**config.mk**
```make
export PLATFORM = asap7
export DESIGN_NAME = pshpul_seq
export DESIGN_NICKNAME = d
export VERILOG_FILES = /design/src/rtl/pshpul_seq_pkg.sv /design/src/rtl/pshpul_seq_prio_enc.sv /design/src/rtl/pshpul_seq.sv
export SDC_FILE = /design/constraint.sdc
export NUM_CORES = 1
export LEC_CHECK = 0
export ABC_CLOCK_PERIOD_IN_PS = 600
export BUFFER_PORTS_ARGS = -buffer_cell BUFx3_ASAP7_75t_R
export CAP_MARGIN = 10
export CORE_UTILIZATION = 45
export CORNER = BC
export DETAILED_ROUTE_END_ITERATION = 12
export GPL_ROUTABILITY_DRIVEN = 0
export PLACE_DENSITY = 0.77
export SETUP_SLACK_MARGIN = 50.0
export SYNTH_ARGS = -nofsm -noshare
export SYNTH_HDL_FRONTEND = slang
export SYNTH_HIERARCHICAL = 1
export SYNTH_MINIMUM_KEEP_SIZE = 0
export SYNTH_SLANG_ARGS = --single-unit
```
**constraint.sdc**
```tcl
# times in ps, capacitances in fF
create_clock -name cpu_clk -period 600 [get_ports cpu_clk]
set_input_delay 90 -clock cpu_clk [delete_from_list [all_inputs] [get_ports cpu_clk]]
set_output_delay 90 -clock cpu_clk [all_outputs]
set_load 5 [all_outputs]
```
**src/rtl/pshpul_seq_pkg.sv**
```systemverilog
// pshpul_seq_pkg: shared state encodings, postbyte bit positions and register codes for the PSH/PUL sequencer
package pshpul_seq_pkg;

    typedef enum logic [1:0] {
        PP_IDLE   = 2'd0,
        PP_DEAD   = 2'd1,
        PP_ACCESS = 2'd2,
        PP_FINISH = 2'd3
    } pp_state_e;

    localparam int PPB_CC = 0;
    localparam int PPB_A  = 1;
    localparam int PPB_B  = 2;
    localparam int PPB_DP = 3;
    localparam int PPB_X  = 4;
    localparam int PPB_Y  = 5;
    localparam int PPB_US = 6;
    localparam int PPB_PC = 7;

    localparam logic [3:0] RN_ACCD = 4'h0;
    localparam logic [3:0] RN_IX   = 4'h1;
    localparam logic [3:0] RN_IY   = 4'h2;
    localparam logic [3:0] RN_U    = 4'h3;
    localparam logic [3:0] RN_S    = 4'h4;
    localparam logic [3:0] RN_PC   = 4'h5;
    localparam logic [3:0] RN_ACCA = 4'h8;
    localparam logic [3:0] RN_ACCB = 4'h9;
    localparam logic [3:0] RN_CC   = 4'hA;
    localparam logic [3:0] RN_DP   = 4'hB;
    localparam logic [3:0] RN_INV  = 4'hF;

    // Bit 6 names the stack opposite the one being used
    function automatic logic [3:0] pp_reg_code(input logic [2:0] bit_idx, input logic use_s);
        case (bit_idx)
            3'(PPB_PC): pp_reg_code = RN_PC;
            3'(PPB_US): pp_reg_code = use_s ? RN_U : RN_S;
            3'(PPB_Y):  pp_reg_code = RN_IY;
            3'(PPB_X):  pp_reg_code = RN_IX;
            3'(PPB_DP): pp_reg_code = RN_DP;
            3'(PPB_B):  pp_reg_code = RN_ACCB;
            3'(PPB_A):  pp_reg_code = RN_ACCA;
            default:    pp_reg_code = RN_CC;
        endcase
    endfunction

endpackage

```
**src/rtl/pshpul_seq_prio_enc.sv**
```systemverilog
// pshpul_prio_enc: picks the next postbyte bit (highest for push, lowest for pull) and flags 16-bit registers
module pshpul_prio_enc
    import pshpul_seq_pkg::*;
(
    input  logic [7:0] mask,
    input  logic       pull,
    output logic [2:0] idx,
    output logic       any,
    output logic       is16
);

    // Later matches override earlier ones, so scan order sets the priority
    always_comb begin
        idx = 3'd0;
        for (int i = 0; i < 8; i++) begin
            if (!pull && mask[i])
                idx = 3'(i);
            if (pull && mask[7-i])
                idx = 3'(7 - i);
        end
        any  = |mask;
        is16 = idx >= 3'(PPB_X);
    end

endmodule

```
**src/rtl/pshpul_seq.sv**
```systemverilog
// pshpul_seq: 6809 PSHS/PSHU/PULS/PULU byte sequencer; PSHPUL_CYCLE_EXACT_EN adds a dead cycle before the first access
module pshpul_seq
    import pshpul_seq_pkg::*;
(
    input  logic        cpu_clk,
    input  logic        cpu_reset_n,
    input  logic        start,
    input  logic        is_pull,
    input  logic        use_s,
    input  logic [7:0]  mask,
    input  logic [15:0] sp_in,
    output logic [15:0] mem_addr,
    output logic        mem_we,
    output logic        mem_re,
    input  logic        mem_ack,
    output logic [3:0]  reg_sel,
    output logic        byte_hi,
    output logic        busy,
    output logic        done,
    output logic [15:0] sp_out
);

    pp_state_e   state_q, state_d;
    logic [7:0]  mask_q, mask_d;
    logic [15:0] ptr_q, ptr_d;
    logic        pull_q, pull_d;
    logic        use_s_q, use_s_d;
    logic        second_q, second_d;
    logic [2:0]  idx;
    logic        any;
    logic        is16;
    logic        strobe;
    logic        xfer;
    logic        last_byte;

    pshpul_prio_enc u_enc (
        .mask (mask_q),
        .pull (pull_q),
        .idx  (idx),
        .any  (any),
        .is16 (is16)
    );

    assign strobe    = state_q == PP_ACCESS && any;
    assign xfer      = strobe && mem_ack;
    assign last_byte = !is16 || second_q;

    // State and operand registers
    always_ff @(posedge cpu_clk or negedge cpu_reset_n) begin
        if (!cpu_reset_n) begin
            state_q  <= PP_IDLE;
            mask_q   <= 8'd0;
            ptr_q    <= 16'd0;
            pull_q   <= 1'b0;
            use_s_q  <= 1'b0;
            second_q <= 1'b0;
        end else begin
            state_q  <= state_d;
            mask_q   <= mask_d;
            ptr_q    <= ptr_d;
            pull_q   <= pull_d;
            use_s_q  <= use_s_d;
            second_q <= second_d;
        end
    end

    // Latch the request, then step pointer, byte phase and mask on each acknowledged byte
    always_comb begin
        mask_d   = mask_q;
        ptr_d    = ptr_q;
        pull_d   = pull_q;
        use_s_d  = use_s_q;
        second_d = second_q;
        if (state_q == PP_IDLE && start) begin
            mask_d   = mask;
            ptr_d    = sp_in;
            pull_d   = is_pull;
            use_s_d  = use_s;
            second_d = 1'b0;
        end else if (xfer) begin
            ptr_d    = pull_q ? ptr_q + 16'd1 : ptr_q - 16'd1;
            second_d = !last_byte;
            if (last_byte)
                mask_d[idx] = 1'b0;
        end
    end

    // Next state; ACCESS ends once the mask will be empty after this cycle
    always_comb begin
        state_d = state_q;
        case (state_q)
            PP_IDLE:
                if (start)
`ifdef PSHPUL_CYCLE_EXACT_EN
                    state_d = PP_DEAD;
`else
                    state_d = PP_ACCESS;
`endif
            PP_DEAD:   state_d = PP_ACCESS;
            PP_ACCESS: state_d = mask_d == 8'd0 ? PP_FINISH : PP_ACCESS;
            default:   state_d = PP_IDLE;
        endcase
    end

    // Bus strobes, register selector and completion outputs
    always_comb begin
        mem_we   = strobe && !pull_q;
        mem_re   = strobe && pull_q;
        mem_addr = strobe ? (pull_q ? ptr_q : ptr_q - 16'd1) : 16'd0;
        reg_sel  = strobe ? pp_reg_code(idx, use_s_q) : RN_INV;
        byte_hi  = strobe && is16 && (pull_q ? !second_q : second_q);
        busy     = state_q != PP_IDLE;
        done     = state_q == PP_FINISH;
        sp_out   = done ? ptr_q : 16'd0;
    end

endmodule

```
==> results.py, run 1 <==
metrics = {
    "logic_synthesis": {
        "synthTopCellsByArea": "DFFASRHQNx1 (26%), XNOR2x2 (6.9%), NOR2x1 (6.7%)",
        "synth_xor_area_share_pct": 8.769,
        "synth-compound-area-share_pct": 22.53,
        "syn_area_um2": 42.06,
        "synthArstFlopShare_pct": 100.0,
        "synthAdderAreaFrac_pct": 0,
        "synth_top_area_cell": "DFFASRHQNx1",
        "syn_inst": 347,
        "synth_cell_types": 40,
        "synth-main-ff-cell": "DFFASRHQNx1",
        "yosys.area_share.simple_pct": 32.58,
        "synth_comb_area_leader": "simple AND/OR/NAND/NOR gates",
        "synth_seq_cells": 29,
        "yosysWarnings": 33,
        "syn_area_per_cell_um2": 0.1212,
        "seq_area_frac_synth_pct": 26.14,
        "synth_top_area_share_pct": 26.14,
    },
    "floorplan": {
        "initial_utilization_pct": 46.31,
        "rows": 35,
        "dieHeight_um": 11.67,
        "io_pins": 71,
        "core_area_um2": 90.83,
        "die_x_um": 11.67,
        "die_area_um2": 136.1,
    },
    "drt": {
        "drt-initial-drc-count": 105,
        "drt_wl_total_um": 965,
        "ant_nets": 0,
        "avgViaCountPerCell": 7.119,
        "drcViolationCount": 0,
        "vias": 3467,
        "dr.pass1.iters": 4,
        "wire_per_inst_um": 1.982,
    },
    "timing": {
        "setup_tns_ps": 0,
        "finalWorstSetupSlack_ps": 105.0,
        "fmax_ghz": 2.020,
        "slew_viol_final": 0,
        "setup_violations": 0,
        "hold_violations": 0,
        "clock-skew-final_ps": 2.998,
        "slew_headroom_pct": 47.59,
        "period_share_pct": 82.49,
        "min_period_ps": 495.0,
        "grt_setup_unrepaired": "false",
        "worst_slew_pin_slew_ps": 167.7,
        "timing.hold.ws_ps": 52.07,
    },
    "cts": {
        "cts_buffer_depth": 2,
        "post_cts_resized": 0,
        "h-tree-depth": 2,
        "cts_post_setup_buffers_inserted": 0,
        "cts.sinks": 29,
        "cts-root-buf": "BUFx2",
        "clk_latency_ps": 36,
        "cts_hold_buf": 0,
        "tritoncts": "built",
        "clk_pin_slew_ps": 20,
        "numCtsBuffers": 5,
    },
    "worst_setup_path": {
        "r2r_setup_slack_ps": 176,
        "start_kind": "register",
        "path_class": "reg -> out",
        "r2r_start": "pull_q",
        "crit_required_ps": 510,
        "reg2regPathDepth": 10,
        "arrival_ps": 405,
        "worst-path-max-fanout": 19,
        "r2r_end": "state_q[0]",
        "worstSetupEndpointType": "output port",
    },
    "final_layout": {
        "fin_nets": 447,
        "final_layout_size_suffix_gt1_share_pct": 41.97,
        "fillers": 514,
        "area_growth_pct": 17.05,
        "final_common_cell": "BUFx3",
        "n_antenna_cell": 0,
        "layout_common_cells": "BUFx3 (70), NOR2x1 (32), INVx1 (29), DFFASRHQNx1 (29), TIEHIx1 (29)",
        "stdcell_count": 487,
    },
    "pwr": {
        "powerDensity_nw_per_um2": 20170,
        "peakVddDrop_uv": 4350,
        "p_leak_nw": 29.48,
    },
    "global_route": {
        "grt_overflow_total": 0,
        "grt_max_degree": 30,
        "grt_pass1_wl_um": 1523,
        "grtUsageTotal_pct": 8.613,
        "first_global_vias": 3170,
    },
    "worst_hold_path": {
        "min_to": "mask_q[5]",
        "holdPathStages": 2,
        "worstHoldStart": "mask_q[5]",
        "min_path_type": "reg -> reg",
    },
    "placement": {
        "pre_cts_slack_ps": 154.3,
        "dpl.cell_count": 480,
        "hpwl_um": 719.6,
        "portBuffers": 70,
    },
    "status": {
        "outcome": "finished clean",
    },
    "flow_run": {
        "maxCapViolations": 0,
    },
}
cell type report:
type                            instances  area, µm²  area share, %
Clock buffer                            7     0.6124          1.244
Inverter                               30      1.327          2.695
Multi-Input combinational cell        252      26.87          54.57
Sequential cell                        29      10.99          22.33
Tap cell                               70      2.041          4.146
Tie cell                               29      1.268          2.576
Timing Repair Buffer                   70      6.124          12.44
logic make-up (layout without fill, tap and decap cells):
kind of cell	count (synthesis)	after routing
and+or+nand+nor	144	144
AOI/OAI and AO/OA	85	85
buffers and inverters	65	107
DFF	29	29
xor gates and xnor gates	23	23
other	1	29
sequential cells by signal, summed over array words and instances (netlist names):
| name | cells |
|---|---|
| pull_q | 1 |
| second_q | 1 |
| state_q | 2 |
| use_s_q | 1 |
| ptr_q | 16 |
| mask_q | 8 |
Yosys cell counts (all sizes together) (4+ instances only):
master	instances
AND2	24
AND3	17
AND4	13
AO21	25
AO22	7
AOI21	4
BUF	35
DFFASRHQN	29
INV	30
NAND2	13
NOR2	32
OA21	23
OA211	7
OAI21	4
OR2	8
OR3	13
OR4	14
OR5	6
XNOR2	18
XOR2	5
worst max-delay path, cell delays in order, from the launching register on:
cell,delay (ps)
DFFASRHQNx1,88
INVx1,64
OA211x2,52
OR4x1,30
AOI22x1,32
INVx1,23
OA211x2,26
AO21x1,17
NAND2x1,8
BUFx3,21
metrics by stage:
stage               utilization [%]  power [mW]  cell area (µm²)
CTS                           54.21      0.9921            49.24
global placement              53.53      0.9418            48.62
finish                        54.21      0.9933            49.24
floorplan                         -      0.8264            43.29
global route                  54.21       1.025            49.24
detailed placement            53.53      0.9470            48.62
power breakdown:
part           leakage (nW)  internal [mW]  total, mW  switching, mW
sequential             3.36          0.122      0.202         0.0799
clock                 0.413         0.0208     0.0450         0.0243
combinational          25.7          0.360      0.746          0.386
total                  29.5          0.503      0.993          0.490
worst max path at each step:
stage | start | end | slack [ps]
3_3_place_gp | pull_q | reg_sel[1] | 160
4_1_cts | pull_q | reg_sel[1] | 112
2_1_floorplan | pull_q | reg_sel[1] | 259
6_report | pull_q | reg_sel[1] | 105
3_5_place_dp | pull_q | reg_sel[1] | 154
5_1_grt | pull_q | reg_sel[1] | 94
routing by layer:
metal	share of wire, %	GRT usage (%)	vias up	wire [µm]
M7	0	0	-	0
M6	0	0	0	0
M4	12	2.128	58	115
M2	35	19.61	1831	338
M5	5.0	2.938	0	48
M3	48	17.26	266	463
M1	-	-	1312	-
Note: power is estimated with default switching activity, not from simulation.
==> run 2: changes to the inputs <==
--- a/config.mk
+++ b/config.mk
@@ -5,14 +5,14 @@
 export SDC_FILE = /design/constraint.sdc
 export NUM_CORES = 1
 export LEC_CHECK = 0
-export ABC_CLOCK_PERIOD_IN_PS = 600
+export ABC_CLOCK_PERIOD_IN_PS = 440
 export BUFFER_PORTS_ARGS = -buffer_cell BUFx3_ASAP7_75t_R
 export CAP_MARGIN = 10
 export CORE_UTILIZATION = 45
 export CORNER = BC
 export DETAILED_ROUTE_END_ITERATION = 12
 export GPL_ROUTABILITY_DRIVEN = 0
-export PLACE_DENSITY = 0.77
+export PLACE_DENSITY = 0.8
 export SETUP_SLACK_MARGIN = 50.0
 export SYNTH_ARGS = -nofsm -noshare
 export SYNTH_HDL_FRONTEND = slang
==> constraint.sdc (replaced) <==
# times in ps, capacitances in fF
create_clock -name cpu_clk -period 440 [get_ports cpu_clk]
set_input_delay 66 -clock cpu_clk [delete_from_list [all_inputs] [get_ports cpu_clk]]
set_output_delay 66 -clock cpu_clk [all_outputs]
set_load 5 [all_outputs]
==> results.py, run 2 (synthesis gave the netlist of run 1 again) <==
metrics = {
    "drt": {
        "dr.pass1.iters": 4,
        "drcViolationCount": 0,
        "vias": 3455,
        "avgViaCountPerCell": 7.051,
        "wire_per_inst_um": 1.939,
        "drt_wl_total_um": 950,
        "ant_nets": 0,
        "drt-initial-drc-count": 75,
    },
    "final_layout": {
        "final_layout_size_suffix_gt1_share_pct": 42.86,
        "stdcell_count": 490,
        "area_growth_pct": 18.44,
        "layout_common_cells": "BUFx3 (72), NOR2x1 (31), DFFASRHQNx1 (29), TIEHIx1 (29), INVx1 (28)",
        "final_common_cell": "BUFx3",
        "reg_top3": "ptr_q x16, mask_q x8, state_q x2",
        "n_antenna_cell": 0,
        "regMostFlops": "ptr_q",
        "largest_reg_flops": 16,
        "fin_nets": 449,
    },
    "flow_run": {
        "maxCapViolations": 0,
    },
    "cts": {
        "h-tree-depth": 2,
        "clk_pin_slew_ps": 22,
        "cts.sinks": 29,
        "numCtsBuffers": 5,
        "cts_buffer_depth": 2,
        "clk_latency_ps": 37,
        "tritoncts": "built",
        "cts_hold_buf": 0,
        "cts-root-buf": "BUFx2",
    },
    "worst_setup_path": {
        "crit_top_cell": "INVx1",
        "arrival_ps": 308,
        "worst-path-max-fanout": 13,
        "slowest_delay_ps": 43,
        "r2r_setup_slack_ps": 118,
        "path_class": "reg -> out",
        "cp.depth": 10,
        "crit_chain": "INVx1 > OR4x1 > AO32x1 > INVx1 > INVx1 > OR3x1 > OA211x2 > AO21x1 > NAND2x1 > BUFx3",
        "reg2regPathDepth": 10,
        "cpLargestDelayFamily": "buffers and inverters",
        "cp_slowest_cell": "DFFASRHQNx1",
        "critPathBufInv": 4,
        "crit_required_ps": 374,
        "worstSetupEndpointType": "output port",
        "start_kind": "register",
    },
    "pwr": {
        "p_leak_nw": 30.09,
        "swShare_pct": 48.75,
        "power_frac_clock_pct": 6.3,
        "pwr-share-seq_pct": 19.3,
        "peakVddDrop_uv": 5769,
        "power.total_mw": 1.381,
        "internal_power_mw": 0.7074,
        "powerDensity_nw_per_um2": 27710,
        "p_switching_mw": 0.6731,
        "combPwrFrac_pct": 74.4,
    },
    "floorplan": {
        "io_pins": 71,
        "dieHeight_um": 11.67,
        "initial_utilization_pct": 46.31,
        "die_area_um2": 136.1,
        "rows": 35,
        "die_x_um": 11.67,
        "core_area_um2": 90.83,
    },
    "global_route": {
        "grt_max_degree": 30,
        "m2_usage_pct": 19.16,
        "grt_pass1_wl_um": 1528,
        "grt_overflow_total": 0,
        "use_m4_pct": 2.542,
        "use_m3_pct": 17.35,
        "grt-busiest-layer": "M2",
        "grtUsageTotal_pct": 8.542,
        "first_global_vias": 3213,
    },
    "placement": {
        "hpwl_um": 690.5,
        "portBuffers": 70,
        "dpl.cell_count": 482,
    },
    "timing": {
        "min_period_ps": 374.4,
        "setup_violations": 0,
        "slew_headroom_pct": 52.09,
        "slew_viol_final": 0,
        "setup_tns_ps": 0,
        "worst_slew_pin_slew_ps": 153.3,
        "fmax_ghz": 2.671,
        "clock-skew-final_ps": 3.460,
        "period_share_pct": 85.10,
        "grt_setup_unrepaired": "false",
        "hold_violations": 0,
    },
    "status": {
        "outcome": "finished clean",
    },
    "worst_hold_path": {
        "min_path_type": "in -> async",
    },
}
==> run 2: changes by cell type in the layout (fill, tap and decap cells not counted), sizes merged <==
| cell | delta |
|---|---|
| BUF | +3 |
==> run 2: final timing paths <==
| check | startpoint | end |
|---|---|---|
| max reg2reg | pull_q | state_q[0] |
| min | cpu_reset_n | ptr_q[12] |
| max in group asynchronous | cpu_reset_n | mask_q[4] |
| min in group cpu_clk | mask[6] | mask_q[6] |
| min reg2reg | mask_q[5] | mask_q[5] |
| max | mask_q[3] | reg_sel[1] |
==> run 2: repair_timing <==
action	4_1_cts	5_1_grt
setup buffers	0	0
endpoints found under the setup margin	1	1
resized for setup	1	1
==> run 2: metrics by stage <==
step	instance area, µm²	worst slack (ps)	hold slack (ps)	util (%)
after floorplan	43.29	104.5	45.63	-
after global placement	48.80	95.48	49.09	53.72
after detailed placement	48.80	91.17	48.54	53.72
after CTS	49.76	61.89	33.21	54.78
after global routing	49.82	55.03	30.94	54.85
final	49.82	65.56	32.03	54.85
==> run 2: power by group through the flow <==
stage               Clock (mW)  Combinational (mW)  Sequential (mW)
floorplan                    0               0.936            0.191
CTS                     0.0870                1.03            0.265
finish                  0.0865                1.03            0.267
global route            0.0902                1.06            0.272
global placement             0                1.02            0.267
detailed placement           0                1.02            0.268
==> run 2: area by class of cell <==
class,count,area (µm²)
Multi-Input combinational cell,252,26.93
Tap cell,70,2.041
Tie cell,29,1.268
Timing Repair Buffer,72,6.299
Fill cell,513,41.01
Clock buffer,8,0.9477
Sequential cell,29,10.99
Inverter,30,1.341
==> run 2: worst register-to-register path: stages (launching register included) <==
cell         delay [ps]
DFFASRHQNx1          47
INVx2                24
OA211x2              40
OR4x1                28
AOI22x1              32
INVx1                23
OR3x1                26
OA31x2               18
OR5x1                35
NOR3x1               11
AND4x2               26
==> run 2: layer usage <==
layer	share of wire [%]	wire length (µm)	vias to the layer above
M1	-	-	1317
M2	37	348	1849
M3	49	462	240
M4	10	98	49
M5	4.3	41	0
M6	0	0	0
M7	0	0	-
==> run 3: changes to the inputs <==
--- a/config.mk
+++ b/config.mk
@@ -13,6 +13,7 @@
 export DETAILED_ROUTE_END_ITERATION = 12
 export GPL_ROUTABILITY_DRIVEN = 0
 export PLACE_DENSITY = 0.8
+export REMOVE_ABC_BUFFERS = 1
 export SETUP_SLACK_MARGIN = 50.0
 export SYNTH_ARGS = -nofsm -noshare
 export SYNTH_HDL_FRONTEND = slang
==> results.py, run 3 (synthesis gave the netlist of run 1 again) <==
metrics = {
    "timing": {
        "min_period_ps": 372.8,
        "slew_viol_final": 0,
        "fmax_ghz": 2.682,
        "setup_violations": 0,
        "worst_slew_pin_slew_ps": 160.4,
        "period_share_pct": 84.73,
        "hold_violations": 0,
        "grt_setup_unrepaired": "false",
        "setup_tns_ps": 0,
        "slew_headroom_pct": 49.88,
        "clock-skew-final_ps": 4.251,
    },
    "final_layout": {
        "n_antenna_cell": 0,
        "layout_common_cells": "BUFx3 (72), NOR2x1 (31), DFFASRHQNx1 (29), TIEHIx1 (29), INVx1 (28)",
        "final_layout_size_suffix_gt1_share_pct": 42.86,
        "fin_nets": 449,
        "largest_reg_flops": 16,
        "regMostFlops": "ptr_q",
        "stdcell_area_um2": 49.56,
        "area_growth_pct": 17.82,
        "final_common_cell": "BUFx3",
        "reg_top3": "ptr_q x16, mask_q x8, state_q x2",
    },
    "cts": {
        "cts_hold_buf": 0,
        "cts-root-buf": "BUFx2",
        "cts.sinks": 29,
        "clk_latency_ps": 38,
        "clk_pin_slew_ps": 24,
        "cts_buffer_depth": 2,
        "h-tree-depth": 2,
        "numCtsBuffers": 5,
        "tritoncts": "built",
    },
    "placement": {
        "placed_area_um2": 48.80,
        "portBuffers": 70,
        "hpwl_um": 694,
    },
    "worst_setup_path": {
        "worstSetupEndpointType": "output port",
        "crit_chain": "INVx1 > OR4x1 > AO32x1 > INVx1 > INVx1 > OR3x1 > OA211x2 > AO21x1 > NAND2x1 > BUFx3",
        "cp_slowest_cell": "DFFASRHQNx1",
        "crit_top_cell": "INVx1",
        "crit_required_ps": 374,
        "r2r_setup_slack_ps": 114,
        "reg2regPathDepth": 10,
        "worst-path-max-fanout": 13,
        "r2r_start": "pull_q",
        "path_class": "reg -> out",
        "start_kind": "register",
        "cpLargestDelayFamily": "buffers and inverters",
        "r2r_end": "state_q[0]",
        "arrival_ps": 307,
        "cp.depth": 10,
        "critPathBufInv": 4,
        "slowest_delay_ps": 42,
    },
    "floorplan": {
        "io_pins": 71,
        "die_x_um": 11.67,
        "dieHeight_um": 11.67,
        "core_area_um2": 90.83,
        "die_area_um2": 136.1,
        "initial_utilization_pct": 46.31,
        "rows": 35,
    },
    "worst_hold_path": {
        "min_path_type": "in -> async",
    },
    "status": {
        "outcome": "finished clean",
    },
    "drt": {
        "drcViolationCount": 0,
        "routedLengthm2_um": 329,
        "vias": 3465,
        "wl_m4_um": 95,
        "drt-initial-drc-count": 52,
        "ant_nets": 0,
        "avgViaCountPerCell": 7.071,
        "wl_m3_um": 498,
        "dr.pass1.iters": 4,
        "wire_per_inst_um": 1.933,
        "drt_wl_total_um": 947,
    },
    "global_route": {
        "grt_pass1_wl_um": 1487,
        "first_global_vias": 3192,
        "grt_max_degree": 30,
        "grtUsageTotal_pct": 8.409,
        "grt_overflow_total": 0,
    },
    "pwr": {
        "peakVddDrop_uv": 6409,
        "powerDensity_nw_per_um2": 27390,
        "p_leak_nw": 29.80,
    },
    "flow_run": {
        "maxCapViolations": 0,
    },
}
-- run 3: final cells by class --
class                      instances  area, µm²
timing repair buffer              72      6.299
tie                               29      1.268
tap                               70      2.041
multi-input combinational        252      26.93
clock inverter                     1    0.07290
clock buffer                       7     0.6124
sequential                        29      10.99
inverter                          30      1.341
fill                             528      41.28
-- run 3: worst max path at each step --
stage | slack, ps | end | startpoint
floorplan | 54 | state_q[0] | pull_q
global placement | 95 | reg_sel[1] | pull_q
detailed placement | 90 | reg_sel[1] | pull_q
CTS | 63 | mem_addr[10] | mask_q[3]
global route | 56 | reg_sel[1] | mask_q[2]
finish | 67 | reg_sel[1] | mask_q[2]
-- run 3: what timing repair did --
action                     in CTS  in global routing
setup buffers                   0                  0
cloned                          0                  0
resized for setup               1                  1
setup endpoints to repair       1                  1
-- run 3: routing by layer --
metal  vias up  share of wire (%)  track usage, %
M7           -                  0               0
M6           0                  0               0
M5           0                2.4           1.898
M4          33                 10           2.572
M3         230                 53           18.57
M2        1885                 35           17.48
M1        1317                  -               -
-- run 3: through the flow --
step	util, %	worst slack [ps]	hold slack (ps)	cells	total power [mW]
after CTS	54.49	63.24	32.64	490	1.358
after global routing	54.56	56.41	30.71	490	1.400
final	54.56	67.20	32.17	490	1.357
after global placement	53.72	95.22	47.65	482	1.282
after floorplan	-	54.13	45.63	340	1.054
after detailed placement	53.72	90.29	47.29	482	1.291
-- run 3: power by group --
| part | internal [mW] | switching (mW) | total, mW |
|---|---|---|---|
| logic | 0.490 | 0.535 | 1.03 |
| registers | 0.166 | 0.0979 | 0.264 |
| clock network | 0.0295 | 0.0383 | 0.0679 |
